--- src/rtl/barrett_param_gen.sv ---
// Barrett parameter generator: computes mu = floor(2^(2k)/m) and k = bitlength(m) for modulus m.
// Latency: 2k+2 cycles from accepting edge to finish_o for supported m, 2 cycles for unsupported m.
// Backpressure: none; start_i is honoured only in IDLE, ignored while busy. Option macro: BARRETT_PARAM_REM_EN (adds rem_o).
module barrett_param_gen #(
    parameter int DATA_LENGTH = 64
) (
    input  logic                   clk_i,
    input  logic                   rst_i,
    input  logic                   start_i,
    input  logic [DATA_LENGTH-1:0] m_i,
    output logic                   busy_o,
    output logic                   finish_o,
    output logic [DATA_LENGTH-1:0] mu_o,
    output logic [DATA_LENGTH-1:0] m_bl_o,
    output logic                   error_o
`ifdef BARRETT_PARAM_REM_EN
    ,
    output logic [DATA_LENGTH-1:0] rem_o
`endif
);

    // Iteration counter must hold 2k, and k never exceeds DATA_LENGTH-1 for a supported modulus.
    localparam int CW = $clog2(2 * DATA_LENGTH) + 1;

    localparam logic [1:0] S_IDLE = 2'd0;
    localparam logic [1:0] S_LOAD = 2'd1;
    localparam logic [1:0] S_DIV  = 2'd2;
    localparam logic [1:0] S_DONE = 2'd3;

    logic [1:0]             r_state;
    logic [DATA_LENGTH-1:0] r_m;
    logic [DATA_LENGTH-1:0] r_k;
    logic [DATA_LENGTH-1:0] r_rem;
    logic [DATA_LENGTH-2:0] r_q;
    logic [CW-1:0]          r_cnt;
    logic                   r_first;
    logic                   r_err_pend;
    logic [DATA_LENGTH-1:0] r_mu;
    logic [DATA_LENGTH-1:0] r_bl;
    logic                   r_err;
`ifdef BARRETT_PARAM_REM_EN
    logic [DATA_LENGTH-1:0] r_rem_out;
`endif

    logic [DATA_LENGTH-1:0] w_k;
    logic                   w_unsup;
    logic [DATA_LENGTH:0]   w_rem_sh;
    logic                   w_ge;
    logic [DATA_LENGTH-1:0] w_rem_nx;
    logic [DATA_LENGTH-1:0] w_q_nx;
    logic                   w_last;
    logic                   w_err_fin;

    // Bit length of the registered modulus: index of the highest set bit plus one.
    always_comb begin
        w_k = '0;
        for (int i = 0; i < DATA_LENGTH; i++) begin
            if (r_m[i]) begin
                w_k = DATA_LENGTH'(i + 1);
            end
        end
    end

    // Zero has no inverse and a set top bit would make 2^(2k) overflow the datapath.
    assign w_unsup = (r_m == '0) || r_m[DATA_LENGTH-1];

    // One restoring-division step. The shifted remainder carries one extra bit so the shift
    // cannot overflow; after the conditional subtract it is always below m and fits back.
    assign w_rem_sh = {r_rem, r_first};
    assign w_ge     = (w_rem_sh >= {1'b0, r_m});
    assign w_rem_nx = w_ge ? DATA_LENGTH'(w_rem_sh - {1'b0, r_m}) : w_rem_sh[DATA_LENGTH-1:0];
    assign w_q_nx   = {r_q, w_ge};

    assign w_last    = (r_state == S_DIV) && (r_cnt == '0);
    // Unsupported moduli spend a second LOAD cycle so the error answer lands two cycles after acceptance.
    assign w_err_fin = (r_state == S_LOAD) && w_unsup && r_err_pend;

    // Control FSM and division datapath.
    always_ff @(posedge clk_i or posedge rst_i) begin
        if (rst_i) begin
            r_state    <= S_IDLE;
            r_m        <= '0;
            r_k        <= '0;
            r_rem      <= '0;
            r_q        <= '0;
            r_cnt      <= '0;
            r_first    <= 1'b0;
            r_err_pend <= 1'b0;
        end else begin
            case (r_state)
                S_IDLE: begin
                    if (start_i) begin
                        r_m        <= m_i;
                        r_err_pend <= 1'b0;
                        r_state    <= S_LOAD;
                    end
                end
                S_LOAD: begin
                    r_k     <= w_k;
                    r_rem   <= '0;
                    r_q     <= '0;
                    r_cnt   <= {w_k[CW-2:0], 1'b0};
                    r_first <= 1'b1;
                    if (!w_unsup) begin
                        r_state <= S_DIV;
                    end else if (r_err_pend) begin
                        r_state <= S_DONE;
                    end else begin
                        r_err_pend <= 1'b1;
                    end
                end
                S_DIV: begin
                    r_rem   <= w_rem_nx;
                    r_q     <= w_q_nx[DATA_LENGTH-2:0];
                    r_first <= 1'b0;
                    r_cnt   <= r_cnt - CW'(1);
                    if (r_cnt == '0) begin
                        r_state <= S_DONE;
                    end
                end
                default: begin
                    r_state <= S_IDLE;
                end
            endcase
        end
    end

    // Result registers: loaded on the edge that enters DONE, held until the next DONE.
    always_ff @(posedge clk_i or posedge rst_i) begin
        if (rst_i) begin
            r_mu  <= '0;
            r_bl  <= '0;
            r_err <= 1'b0;
`ifdef BARRETT_PARAM_REM_EN
            r_rem_out <= '0;
`endif
        end else if (w_last) begin
            r_mu  <= w_q_nx;
            r_bl  <= r_k;
            r_err <= 1'b0;
`ifdef BARRETT_PARAM_REM_EN
            r_rem_out <= w_rem_nx;
`endif
        end else if (w_err_fin) begin
            r_mu  <= '0;
            r_bl  <= '0;
            r_err <= 1'b1;
`ifdef BARRETT_PARAM_REM_EN
            r_rem_out <= '0;
`endif
        end
    end

    assign busy_o   = (r_state == S_LOAD) || (r_state == S_DIV);
    assign finish_o = (r_state == S_DONE);
    assign mu_o     = r_mu;
    assign m_bl_o   = r_bl;
    assign error_o  = r_err;
`ifdef BARRETT_PARAM_REM_EN
    assign rem_o    = r_rem_out;
`endif

endmodule

--- config.mk ---
export PLATFORM = asap7
export DESIGN_NAME = barrett_param_gen
export DESIGN_NICKNAME = d
export VERILOG_FILES = /design/src/rtl/barrett_param_gen.sv
export SDC_FILE = /design/constraint.sdc
export NUM_CORES = 1
export LEC_CHECK = 0
export BUFFER_PORTS_ARGS = -buffer_cell BUFx2_ASAP7_75t_R
export CAP_MARGIN = 5
export CORE_UTILIZATION = 40
export CORNER = BC
export CTS_BUF_LIST = BUFx8_ASAP7_75t_R BUFx16f_ASAP7_75t_R
export CTS_CLUSTER_DIAMETER = 8
export DETAILED_ROUTE_END_ITERATION = 8
export GPL_ROUTABILITY_DRIVEN = 0
export PLACE_DENSITY = 0.62
export SYNTH_ARGS = -nofsm -noshare
export SYNTH_HDL_FRONTEND = slang
export SYNTH_SLANG_ARGS = --single-unit
export TNS_END_PERCENT = 20
--- constraint.sdc ---
# times in ps, capacitances in fF
create_clock -name clk_i -period 1203 [get_ports clk_i]
set_input_delay 60.15 -clock clk_i [delete_from_list [all_inputs] [get_ports clk_i]]
set_output_delay 60.15 -clock clk_i [all_outputs]
set_load 2 [all_outputs]
==> impl_metrics.sql, run 1 <==
INSERT INTO impl_metrics (metric_group, metric, value, unit) VALUES
('sta', 'fin_worst_hold_slack', '2.44', 'ps'),
('synth', 'postSynthCellCount', '1873', ''),
('setup_path', 'cpMostUsedCell', 'AO21x1_ASAP7_75t_R', ''),
('route', 'detailedRoute.firstIterationViolations', '562', ''),
('cts', 'clk_root_buffer_cell', 'BUFx8_ASAP7_75t_R', ''),
('sta', 'final-setup-viol-count', '0', ''),
('route', 'drt-total-wl', '5640', 'µm'),
('cts', 'insertion_delay_of_the_later_clocked_pin_in_the_worst_skew_pair', '78', 'ps'),
('synth', 'yosys.cell_count.top_type', 'DFFASRHQNx1_ASAP7_75t_R', ''),
('sta', 'worstMarginPinSlew', '246', 'ps'),
('synth', 'yosysTopAreaCell', 'DFFASRHQNx1_ASAP7_75t_R', ''),
('placement', 'io_buffers', '140', ''),
('finish', 'final.fill_count', '3312', ''),
('cts', 'clkSinkCount', '282', ''),
('setup_path', 'cp_max_fo', '58', ''),
('synth', 'ys.warnings.count', '1', ''),
('run_status', 'outcome', 'finished, final reports clean', ''),
('synth', 'synth.lib_cells_used.distinct', '41', ''),
('pwr', 'cellPowerDensity', '5140', 'nW/µm²'),
('route', 'post_drt_wl_per_cell', '2.27', 'µm'),
('sta', 'timing.final.crit_share', '0.565', ''),
('route', 'drt.antenna.violating_nets', '0', ''),
('synth', 'mappedNetlistArea', '263', 'µm²'),
('route', 'post_drt_via_cell_ratio', '7.35', ''),
('route', 'detailroute.via_count', '18250', ''),
('synth', 'synth_async_sr_flop_share', '1.00', ''),
('die', 'core_area', '650', 'µm²'),
('cts', 'tritoncts', 'done', ''),
('die', 'die_w', '27.6', 'µm'),
('synth', 'ys_ff_latch', '282', ''),
('finish', 'syn2layout_area_growth', '12.4', '%'),
('sta', 'period_minus_slack', '679', 'ps'),
('setup_path', 'critical_path.cell_chain', 'INVx1 > NAND2x1 > FAx1 > FAx1 > OR2x2 > AO221x1 > AO21x1 > AO21x1 > AO221x1 > AO221x1 > AO21x1 > AO211x2 > AND4x2 > AO21x1 > AO21x1 > AO21x1 > AO21x2 > BUFx3 > AND2x2 > XNOR2x1 > AO22x1', ''),
('pwr', 'ir_drop', '2080', 'µV'),
('synth', 'synth_ff_type', 'DFFASRHQNx1_ASAP7_75t_R', ''),
('cts', 'clk_pin_slew_worst_paths', '12', 'ps'),
('setup_path', 'max_stage_delay', '77', 'ps'),
('die', 'floorplan.initialDensity', '0.405', ''),
('setup_path', 'timing.critical_path.required', '1263', 'ps'),
('sta', 'fin_worst_skew', '12.1', 'ps'),
('placement', 'place.detailed.hpwl', '4040', 'µm'),
('global_route', 'grt_util_all_layers', '0.0872', ''),
('cts', 'cts_buffers', '26', ''),
('finish', 'layout.cells.non_filler', '2482', ''),
('synth', 'ys_top_cells_by_area', 'DFFASRHQNx1_ASAP7_75t_R 41%, XNOR2x2_ASAP7_75t_R 5.8%, BUFx2_ASAP7_75t_R 4.3%, OA21x2_ASAP7_75t_R 4.2%, INVx1_ASAP7_75t_R 3.9%', ''),
('cts', 'maximum_root_to_sink_buffer_count', '3', ''),
('route', 'drtPass1Iterations', '4', ''),
('die', 'fp.dieH', '27.6', 'µm'),
('global_route', 'grt_overflow_total', '0', ''),
('sta', 'setup_tns', '0', 'ps'),
('die', 'die_area', '764', 'µm²'),
('finish', 'post_route_cells_drive_above_1_share', '0.279', ''),
('synth', 'syn-mean-instance-area', '0.140', 'µm²'),
('synth', 'synth_top_area_share', '0.407', ''),
('sta', 'fmaxAchievable', '1470', 'MHz'),
('global_route', 'grt_max_degree', '105', ''),
('finish', 'final_core_utilization', '0.455', ''),
('global_route', 'grt_first_pass_wirelength', '8860', 'µm'),
('route', 'detail_route.drc_violations', '0', ''),
('die', 'num_rows', '94', ''),
('sta', 'final_max_slew_viol_count', '0', ''),
('setup_path', 'setup.worst_path.start_class', 'flop', ''),
('sta', 'max-slew-margin-rel', '0.230', ''),
('global_route', 'first_global_vias', '16764', ''),
('finish', 'final_nets', '2296', ''),
('pwr', 'static-leakage-power', '155', 'nW'),
('cts', 'cts-htree-levels', '1', ''),
('setup_path', 'critical_path.slowest_cell', 'BUFx3_ASAP7_75t_R', ''),
('sta', 'final_hold_viol_count', '0', ''),
('cts', 'postCtsSetupBuffers', '0', ''),
('setup_path', 'worstSetupEndpointType', 'flop', ''),
('sta', 'rsz0062_at_grt', 'no', ''),
('synth', 'netlist_top_cells_count', '282 x DFFASRHQNx1_ASAP7_75t_R, 237 x INVx1_ASAP7_75t_R, 155 x BUFx2_ASAP7_75t_R', ''),
('placement', 'dpl_cells', '2428', ''),
('setup_path', 'cp.arrival', '739', 'ps'),
('die', 'floorplan.io_pins', '198', ''),
('synth', 'ys_seq_area_frac', '0.407', ''),
('hold_path', 'worstHoldPathType', 'input pin to async pin', ''),
('finish', 'antenna_fix_cells', '0', ''),
('job', 'cap_violations', '0', ''),
('setup_path', 'critical_path_class', 'flop to flop', '');
## final cells by class
class / count / area (µm²) / share of cell area
inverters: 237 / 10.4 / 0.0352
multi-input cells: 1184 / 132 / 0.448
flip-flops and latches: 282 / 107 / 0.362
repair buffers: 157 / 11.7 / 0.0396
clock buffers: 28 / 8.25 / 0.0279
tie cells: 339 / 14.8 / 0.0502
well taps: 236 / 6.88 / 0.0233
clock inverters: 19 / 4.13 / 0.0140
## cells in the final DEF, fill, tap and decap left out, drive strengths merged, types with 31 or more instances in the layout
cell type    n
DFFASRHQN  282
TIEHI      282
INV        246
BUF        185
AO21       117
NAND2      113
XNOR2      109
OA21       107
OAI21       88
OR3         81
AND2        74
OR2         67
OAI22       66
TIELO       57
AND3        56
AO32        45
NAND3       41
AND4        41
OA211       31
## critical path: cells and delay by family, from the launching register on
kind | cells | cell delay (ps)
compound gates | 12 | 313
flops | 1 | 42
fa+ha+maj | 2 | 61
xor+xnor | 1 | 15
buf+inv | 2 | 94
simple gates | 4 | 96
## repair_timing
| item | 4_1_cts | 5_1_grt |
|---|---|---|
| hold buffers | 7 | 0 |
| endpoints found under the hold margin | 7 | 0 |
| gates resized for setup | 0 | 0 |
## path summary, 6_finish.rpt
check                      startpoint         to  slack, ps  depth (start not counted)
max                            r_m[0]  r_rem[26]        524                         21
min                             rst_i  m_bl_o[1]          2                          2
max reg2reg                    r_m[0]  r_rem[26]        524                         21
min reg2reg                    r_k[3]  m_bl_o[3]         33                          1
max in group asynchronous       rst_i   mu_o[46]        994                          4
min in group clk_i             m_i[1]     r_m[1]          4                          2
## stage by stage
step	area, µm²	power [mW]	worst slack, ps
after floorplan	278	1.09	605
after global placement	283	1.14	535
after detailed placement	283	1.14	524
after CTS	295	1.52	521
after global routing	295	1.57	511
final	295	1.52	524
## registers in the layout (all words and copies together), names as in the netlist
signal,cells
error_o,1
m_bl_o,7
mu_o,64
r_cnt,8
r_err_pend,1
r_first,1
r_k,7
r_m,64
r_q,63
r_rem,64
r_state,2
## report_power, final
part / internal [mW] / leakage (nW) / switching, mW / total, mW
logic: 0.288 / 115 / 0.359 / 0.647
clock network: 0.209 / 10.1 / 0.168 / 0.377
registers: 0.360 / 30.0 / 0.135 / 0.495
total: 0.857 / 155 / 0.661 / 1.52
## routing by layer
layer	up-vias	routed length [µm]	part of all wire	GRT usage
M1	6715	-	-	-
M2	10374	2220	0.39	0.215
M3	988	2700	0.48	0.173
M4	169	500	0.089	0.0170
M5	4	223	0.040	0.0226
M6	0	0	0	0
M7	-	0	0	0
## cells by family (layout without fill, tap and decap cells)
logic type,Yosys count,after routing,share of synthesized area
xor gates and xnor gates,116,116,0.0716
DFF,282,282,0.407
buffers and inverters,405,441,0.0898
adders and majority gates,31,31,0.0160
AOI/OAI and AO/OA,536,536,0.234
and+or+nand+nor,501,501,0.182
other,2,339,0.000333
No activity file was read; power rests on OpenSTA's default activity.
==> run 2: changes to the inputs <==
- PLACE_DENSITY: 0.62 -> 0.64
- clock period: 1203 -> 580 ps (I/O delays scaled with it)
==> run 2 against run 1 <==
Cell area rose by 4.5%. Setup slack got worse by 490 ps. Utilization up 2.1 points. Register-to-register slack got worse by 490 ps. Clock skew is 1.2 ps lower. Final cell count up 7.1%. Count of clock-buffer cells in the layout shrank 4. Hold slack worse by 2.9 ps. Largest power group unchanged. Sequential power up 110%. The flow now finishes with violations (negative hold slack). Maximum frequency up 23%.
==> impl_metrics.sql, run 2 (synthesized netlist as in run 1, its figures left out) <==
INSERT INTO impl_metrics (metric_group, metric, value, unit) VALUES
('finish', 'mostFrequentLayoutCell', 'BUFx2_ASAP7_75t_R', ''),
('pwr', 'net-switching-power', '1.40', 'mW'),
('die', 'floorplan.io_pins', '198', ''),
('pwr', 'power.total', '3.17', 'mW'),
('global_route', 'grt_util_all_layers', '0.0886', ''),
('finish', 'layout.cells.non_filler', '2657', ''),
('route', 'wl_m3', '2870', 'µm'),
('hold_path', 'worstHoldPathType', 'input pin to async pin', ''),
('setup_path', 'ff2ff_path_depth', '21', ''),
('route', 'post_drt_via_cell_ratio', '7.17', ''),
('route', 'detail_route.wirelength.m2', '2190', 'µm'),
('finish', 'final_nets', '2473', ''),
('pwr', 'seq_power_share', '0.324', ''),
('job', 'cap_violations', '0', ''),
('pwr', 'ir_drop', '4220', 'µV'),
('route', 'drt-total-wl', '5740', 'µm'),
('global_route', 'grt_first_pass_wirelength', '9040', 'µm'),
('route', 'm4RoutedLength', '511', 'µm'),
('pwr', 'static-leakage-power', '165', 'nW'),
('pwr', 'internal_power', '1.78', 'mW'),
('die', 'core_area', '650', 'µm²'),
('global_route', 'grt_max_degree', '107', ''),
('cts', 'cts_buffers', '23', ''),
('sta', 'fin_worst_hold_slack', '-0.441', 'ps'),
('placement', 'place.detailed.hpwl', '4110', 'µm'),
('cts', 'cts-htree-levels', '1', ''),
('sta', 'final-setup-viol-count', '0', ''),
('placement', 'io_buffers', '140', ''),
('sta', 'final.setup.worst_slack', '29.5', 'ps'),
('placement', 'dpl_cells', '2444', ''),
('finish', 'layout_common_cells', '311 x BUFx2_ASAP7_75t_R, 282 x DFFASRHQNx1_ASAP7_75t_R, 282 x TIEHIx1_ASAP7_75t_R', ''),
('route', 'detail_route.drc_violations', '0', ''),
('setup_path', 'cp.arrival', '606', 'ps'),
('setup_path', 'setup.worst_path.start_class', 'flop', ''),
('cts', 'insertion_delay_of_the_later_clocked_pin_in_the_worst_skew_pair', '76', 'ps'),
('sta', 'max-slew-margin-rel', '0.201', ''),
('route', 'post_drt_wl_per_cell', '2.16', 'µm'),
('die', 'num_rows', '94', ''),
('setup_path', 'timing.critical_path.required', '636', 'ps'),
('cts', 'clk_pin_slew_worst_paths', '14', 'ps'),
('route', 'detailroute.via_count', '19057', ''),
('cts', 'clkSinkCount', '282', ''),
('pwr', 'combPwrFrac', '0.441', ''),
('finish', 'syn2layout_area_growth', '17.5', '%'),
('pwr', 'clk_network_pwr_share', '0.236', ''),
('sta', 'setup_tns', '0', 'ps'),
('setup_path', 'timing.reg2reg.setup_slack', '30', 'ps'),
('run_status', 'outcome', 'complete, but fails checks', ''),
('finish', 'antenna_fix_cells', '0', ''),
('die', 'floorplan.initialDensity', '0.405', ''),
('sta', 'final_hold_viol_count', '1', ''),
('finish', 'final.fill_count', '3327', ''),
('die', 'die_area', '764', 'µm²'),
('global_route', 'grt_overflow_total', '0', ''),
('placement', 'detailedPlace.worstSlack', '37.1', 'ps'),
('sta', 'rsz0062_at_grt', 'no', ''),
('setup_path', 'worstSetupEndpointType', 'flop', ''),
('cts', 'clk_root_buffer_cell', 'BUFx8_ASAP7_75t_R', ''),
('pwr', 'switching_share', '0.440', ''),
('cts', 'tritoncts', 'done', ''),
('sta', 'period_minus_slack', '550', 'ps'),
('sta', 'worstMarginPinSlew', '256', 'ps'),
('route', 'drt.antenna.violating_nets', '0', ''),
('finish', 'final_core_utilization', '0.475', ''),
('setup_path', 'cpMostUsedCell', 'AO21x1_ASAP7_75t_R', ''),
('setup_path', 'max_stage_delay', '42', 'ps'),
('cts', 'maximum_root_to_sink_buffer_count', '3', ''),
('sta', 'fin_worst_skew', '10.8', 'ps'),
('setup_path', 'critical_path.slowest_cell', 'DFFASRHQNx1_ASAP7_75t_R', ''),
('sta', 'final_max_slew_viol_count', '0', ''),
('setup_path', 'critical_path.cell_chain', 'INVx1 > NAND2x1 > FAx1 > FAx1 > AND2x2 > AO221x1 > AO21x1 > AO21x1 > AO221x1 > AO221x1 > AO21x1 > AO211x2 > AND4x2 > AO21x1 > AO21x1 > AO21x1 > AO21x2 > BUFx6f > BUFx3 > NAND3x1 > AO32x1', ''),
('die', 'fp.dieH', '27.6', 'µm'),
('run_status', 'failed_checks', 'negative hold slack', ''),
('pwr', 'cellPowerDensity', '10300', 'nW/µm²'),
('global_route', 'first_global_vias', '17546', ''),
('setup_path', 'critical_path_class', 'flop to flop', ''),
('die', 'die_w', '27.6', 'µm'),
('sta', 'fmaxAchievable', '1820', 'MHz'),
('finish', 'post_route_cells_drive_above_1_share', '0.331', ''),
('setup_path', 'cp_max_fo', '14', ''),
('sta', 'timing.final.crit_share', '0.949', ''),
('route', 'drtPass1Iterations', '6', ''),
('route', 'detailedRoute.firstIterationViolations', '485', '');
## run 2: final timing paths
check / startpoint / endpoint
max in group asynchronous: rst_i / r_m[12]
min in group clk_i: m_i[10] / r_m[10]
worst max-delay path: r_m[0] / r_rem[19]
worst max register to register: r_m[0] / r_rem[19]
worst min-delay path: rst_i / r_cnt[4]
worst min register to register: r_q[62] / mu_o[63]
## run 2: critical path, delay by kind of cell (launching register included)
kind	cells	cell delay [ps]
AO/OA/AOI/OAI	12	284
adder cells (fa/ha/maj)	2	61
AND/OR/NAND/NOR	4	67
buffers and inverters	3	69
flip-flops	1	42
## run 2: area by class of cell
type                            instances  area (µm²)  area share
Inverter                              237        10.4      0.0337
Clock inverter                         18        4.88      0.0158
Tap cell                              236        6.88      0.0223
Timing Repair Buffer                  337        25.4      0.0823
Clock buffer                           24        7.12      0.0230
Sequential cell                       282         107       0.346
Tie cell                              339        14.8      0.0480
Multi-Input combinational cell       1184         132       0.429
## run 2: per-stage QoR
step | hold WS, ps | area [µm²]
floorplan | 33.9 | 278
global placement | 37.6 | 284
detailed placement | 38.0 | 284
CTS | 0.427 | 309
global route | 0.352 | 309
finish | -0.441 | 309
## run 2: power by group through the flow
stage	clock network (mW)	logic, mW	registers [mW]
detailed placement	0	1.35	1.04
finish	0.748	1.40	1.03
global route	0.781	1.46	1.04
global placement	0	1.34	1.04
CTS	0.758	1.40	1.03
floorplan	0	1.36	0.898
## run 2: what timing repair did
action / 4_1_cts / 5_1_grt
hold buffers: 170 / 1
setup buffers: 0 / 0
endpoints found under the hold margin: 127 / 1
resized for setup: 0 / 0
## run 2: per-layer routing
layer / global-route usage / vias up / share of wire
M6: 0 / 0 / 0
M3: 0.185 / 1061 / 0.50
M2: 0.215 / 10777 / 0.38
M1: - / 7069 / -
M7: 0 / - / 0
M5: 0.0153 / 0 / 0.028
M4: 0.0157 / 150 / 0.089
==> run 3: changes to the inputs <==
- RECOVER_POWER: unset -> 50
==> run 3 against run 2 <==
The run ends with max-capacitance violations, max-slew violations unresolved. Largest power group unchanged. Clock power barely moved. Via count barely moved. Die area did not move. Critical path depth did not move.
==> impl_metrics.sql, run 3 (synthesized netlist as in run 1, its figures left out) <==
INSERT INTO impl_metrics (metric_group, metric, value, unit) VALUES
('placement', 'place.detailed.hpwl', '4110', 'µm'),
('route', 'drtPass1Iterations', '6', ''),
('setup_path', 'ff2ff_path_depth', '21', ''),
('die', 'floorplan.initialDensity', '0.405', ''),
('finish', 'layout_common_cells', '314 x BUFx2_ASAP7_75t_R, 282 x DFFASRHQNx1_ASAP7_75t_R, 282 x TIEHIx1_ASAP7_75t_R', ''),
('pwr', 'static-leakage-power', '165', 'nW'),
('pwr', 'ir_drop', '4220', 'µV'),
('setup_path', 'setup.worst_path.start_class', 'flop', ''),
('sta', 'rsz0062_at_grt', 'no', ''),
('pwr', 'cellPowerDensity', '10300', 'nW/µm²'),
('route', 'post_drt_via_cell_ratio', '7.18', ''),
('hold_path', 'hold_path.startpoint', 'm_i[10]', ''),
('hold_path', 'holdPathStages', '5', ''),
('sta', 'fin_worst_skew', '10.8', 'ps'),
('cts', 'clkSinkCount', '282', ''),
('placement', 'io_buffers', '140', ''),
('cts', 'clk_root_buffer_cell', 'BUFx8_ASAP7_75t_R', ''),
('global_route', 'grt_util_all_layers', '0.0886', ''),
('setup_path', 'timing.critical_path.required', '636', 'ps'),
('cts', 'clk_pin_slew_worst_paths', '15', 'ps'),
('route', 'detailedRoute.firstIterationViolations', '485', ''),
('job', 'cap_violations', '2', ''),
('route', 'detailroute.via_count', '19064', ''),
('setup_path', 'terminus_of_the_critical_flop_to_flop_path', 'r_rem[19]', ''),
('finish', 'mostFrequentLayoutCell', 'BUFx2_ASAP7_75t_R', ''),
('run_status', 'outcome', 'complete, but fails checks', ''),
('hold_path', 'worstHoldPathType', 'input pin to flop', ''),
('sta', 'period_minus_slack', '550', 'ps'),
('finish', 'antenna_fix_cells', '0', ''),
('finish', 'syn2layout_area_growth', '17.4', '%'),
('finish', 'layout.cells.non_filler', '2657', ''),
('setup_path', 'critical_path_class', 'flop to flop', ''),
('die', 'die_area', '764', 'µm²'),
('setup_path', 'reg2reg_from', 'r_m[0]', ''),
('pwr', 'power.total', '3.18', 'mW'),
('die', 'num_rows', '94', ''),
('global_route', 'first_global_vias', '17546', ''),
('sta', 'final_hold_viol_count', '0', ''),
('run_status', 'failed_checks', 'max-capacitance violations, max-slew violations', ''),
('finish', 'final_nets', '2473', ''),
('die', 'die_w', '27.6', 'µm'),
('setup_path', 'cp.arrival', '606', 'ps'),
('route', 'drt.antenna.violating_nets', '0', ''),
('finish', 'post_route_cells_drive_above_1_share', '0.330', ''),
('global_route', 'grt_overflow_total', '0', ''),
('cts', 'cts_buffers', '23', ''),
('placement', 'dpl_cells', '2444', ''),
('hold_path', 'min_delay_worst_endpoint', 'r_m[10]', ''),
('route', 'drt-total-wl', '5740', 'µm'),
('route', 'detail_route.drc_violations', '0', ''),
('sta', 'worstMarginPinSlew', '468', 'ps'),
('route', 'post_drt_wl_per_cell', '2.16', 'µm'),
('setup_path', 'timing.reg2reg.setup_slack', '30', 'ps'),
('global_route', 'grt_first_pass_wirelength', '9040', 'µm'),
('sta', 'timing.final.crit_share', '0.949', ''),
('sta', 'final-setup-viol-count', '0', ''),
('cts', 'postCtsSetupBuffers', '0', ''),
('setup_path', 'cp_max_fo', '14', ''),
('die', 'fp.dieH', '27.6', 'µm'),
('die', 'core_area', '650', 'µm²'),
('cts', 'postCtsResizedCells', '0', ''),
('sta', 'fmaxAchievable', '1820', 'MHz'),
('cts', 'tritoncts', 'done', ''),
('cts', 'maximum_root_to_sink_buffer_count', '3', ''),
('setup_path', 'worstSetupEndpointType', 'flop', ''),
('cts', 'insertion_delay_of_the_later_clocked_pin_in_the_worst_skew_pair', '76', 'ps'),
('sta', 'max-slew-margin-rel', '-0.462', ''),
('global_route', 'grt_max_degree', '107', ''),
('die', 'floorplan.io_pins', '198', ''),
('sta', 'final_max_slew_viol_count', '173', ''),
('sta', 'setup_tns', '0', 'ps'),
('cts', 'cts-htree-levels', '1', ''),
('finish', 'final_core_utilization', '0.475', '');
-- run 3: layout make-up --
class                           instances  area (µm²)
Multi-Input combinational cell       1184         132
Clock inverter                         18        4.88
Timing Repair Buffer                  337        25.3
Inverter                              237        10.4
Sequential cell                       282         107
Fill cell                            3331         341
Clock buffer                           24        7.12
Tap cell                              236        6.88
Tie cell                              339        14.8
-- run 3: how the worst max path moves through the flow --
| stage | end | startpoint | slack, ps | depth (start not counted) |
|---|---|---|---|---|
| after detailed placement | r_rem[19] | r_m[0] | 37 | 21 |
| after floorplan | error_o | rst_i | 13 | 1 |
| after global placement | r_rem[20] | r_m[0] | 42 | 21 |
| after CTS | r_rem[20] | r_m[0] | 33 | 21 |
| final | r_rem[19] | r_m[0] | 30 | 21 |
| after global routing | r_rem[19] | r_m[0] | 6 | 21 |
-- run 3: repair_timing --
item	CTS	global route
hold endpoints to repair	127	1
hold buffers	170	1
endpoints found under the setup margin	0	0
-- run 3: metal layers --
layer,up-vias,global-route usage,routed length [µm]
M1,7069,-,-
M2,10782,0.215,2190
M3,1063,0.185,2870
M4,150,0.0157,513
M5,0,0.0153,162
M6,0,0,0
M7,-,0,0
-- run 3: where the power goes --
group / leakage [nW] / switching (mW) / internal, mW
clock: 9.53 / 0.360 / 0.388
combinational: 125 / 0.755 / 0.644
sequential: 30.0 / 0.282 / 0.746
-- run 3: critical path, stage by stage (launching register included) --
cell	delay, ps
DFFASRHQNx1_ASAP7_75t_R	42
INVx1_ASAP7_75t_R	18
NAND2x1_ASAP7_75t_R	14
FAx1_ASAP7_75t_R	30
FAx1_ASAP7_75t_R	31
AND2x2_ASAP7_75t_R	23
AO221x1_ASAP7_75t_R	28
AO21x1_ASAP7_75t_R	21
AO21x1_ASAP7_75t_R	23
AO221x1_ASAP7_75t_R	31
AO221x1_ASAP7_75t_R	30
AO21x1_ASAP7_75t_R	20
AO211x2_ASAP7_75t_R	20
AND4x2_ASAP7_75t_R	16
AO21x1_ASAP7_75t_R	18
AO21x1_ASAP7_75t_R	21
AO21x1_ASAP7_75t_R	19
AO21x2_ASAP7_75t_R	36
BUFx6f_ASAP7_75t_R	26
BUFx3_ASAP7_75t_R	26
NAND3x1_ASAP7_75t_R	15
AO32x1_ASAP7_75t_R	19
-- run 3: stage by stage --
step                cell area, µm²  hold slack [ps]  setup slack, ps
finish                         309             3.64             29.5
detailed placement             284             38.0             37.1
global route                   309            0.352             6.46
CTS                            309            0.427             32.8
floorplan                      278             33.9             13.1
global placement               284             37.6             41.9
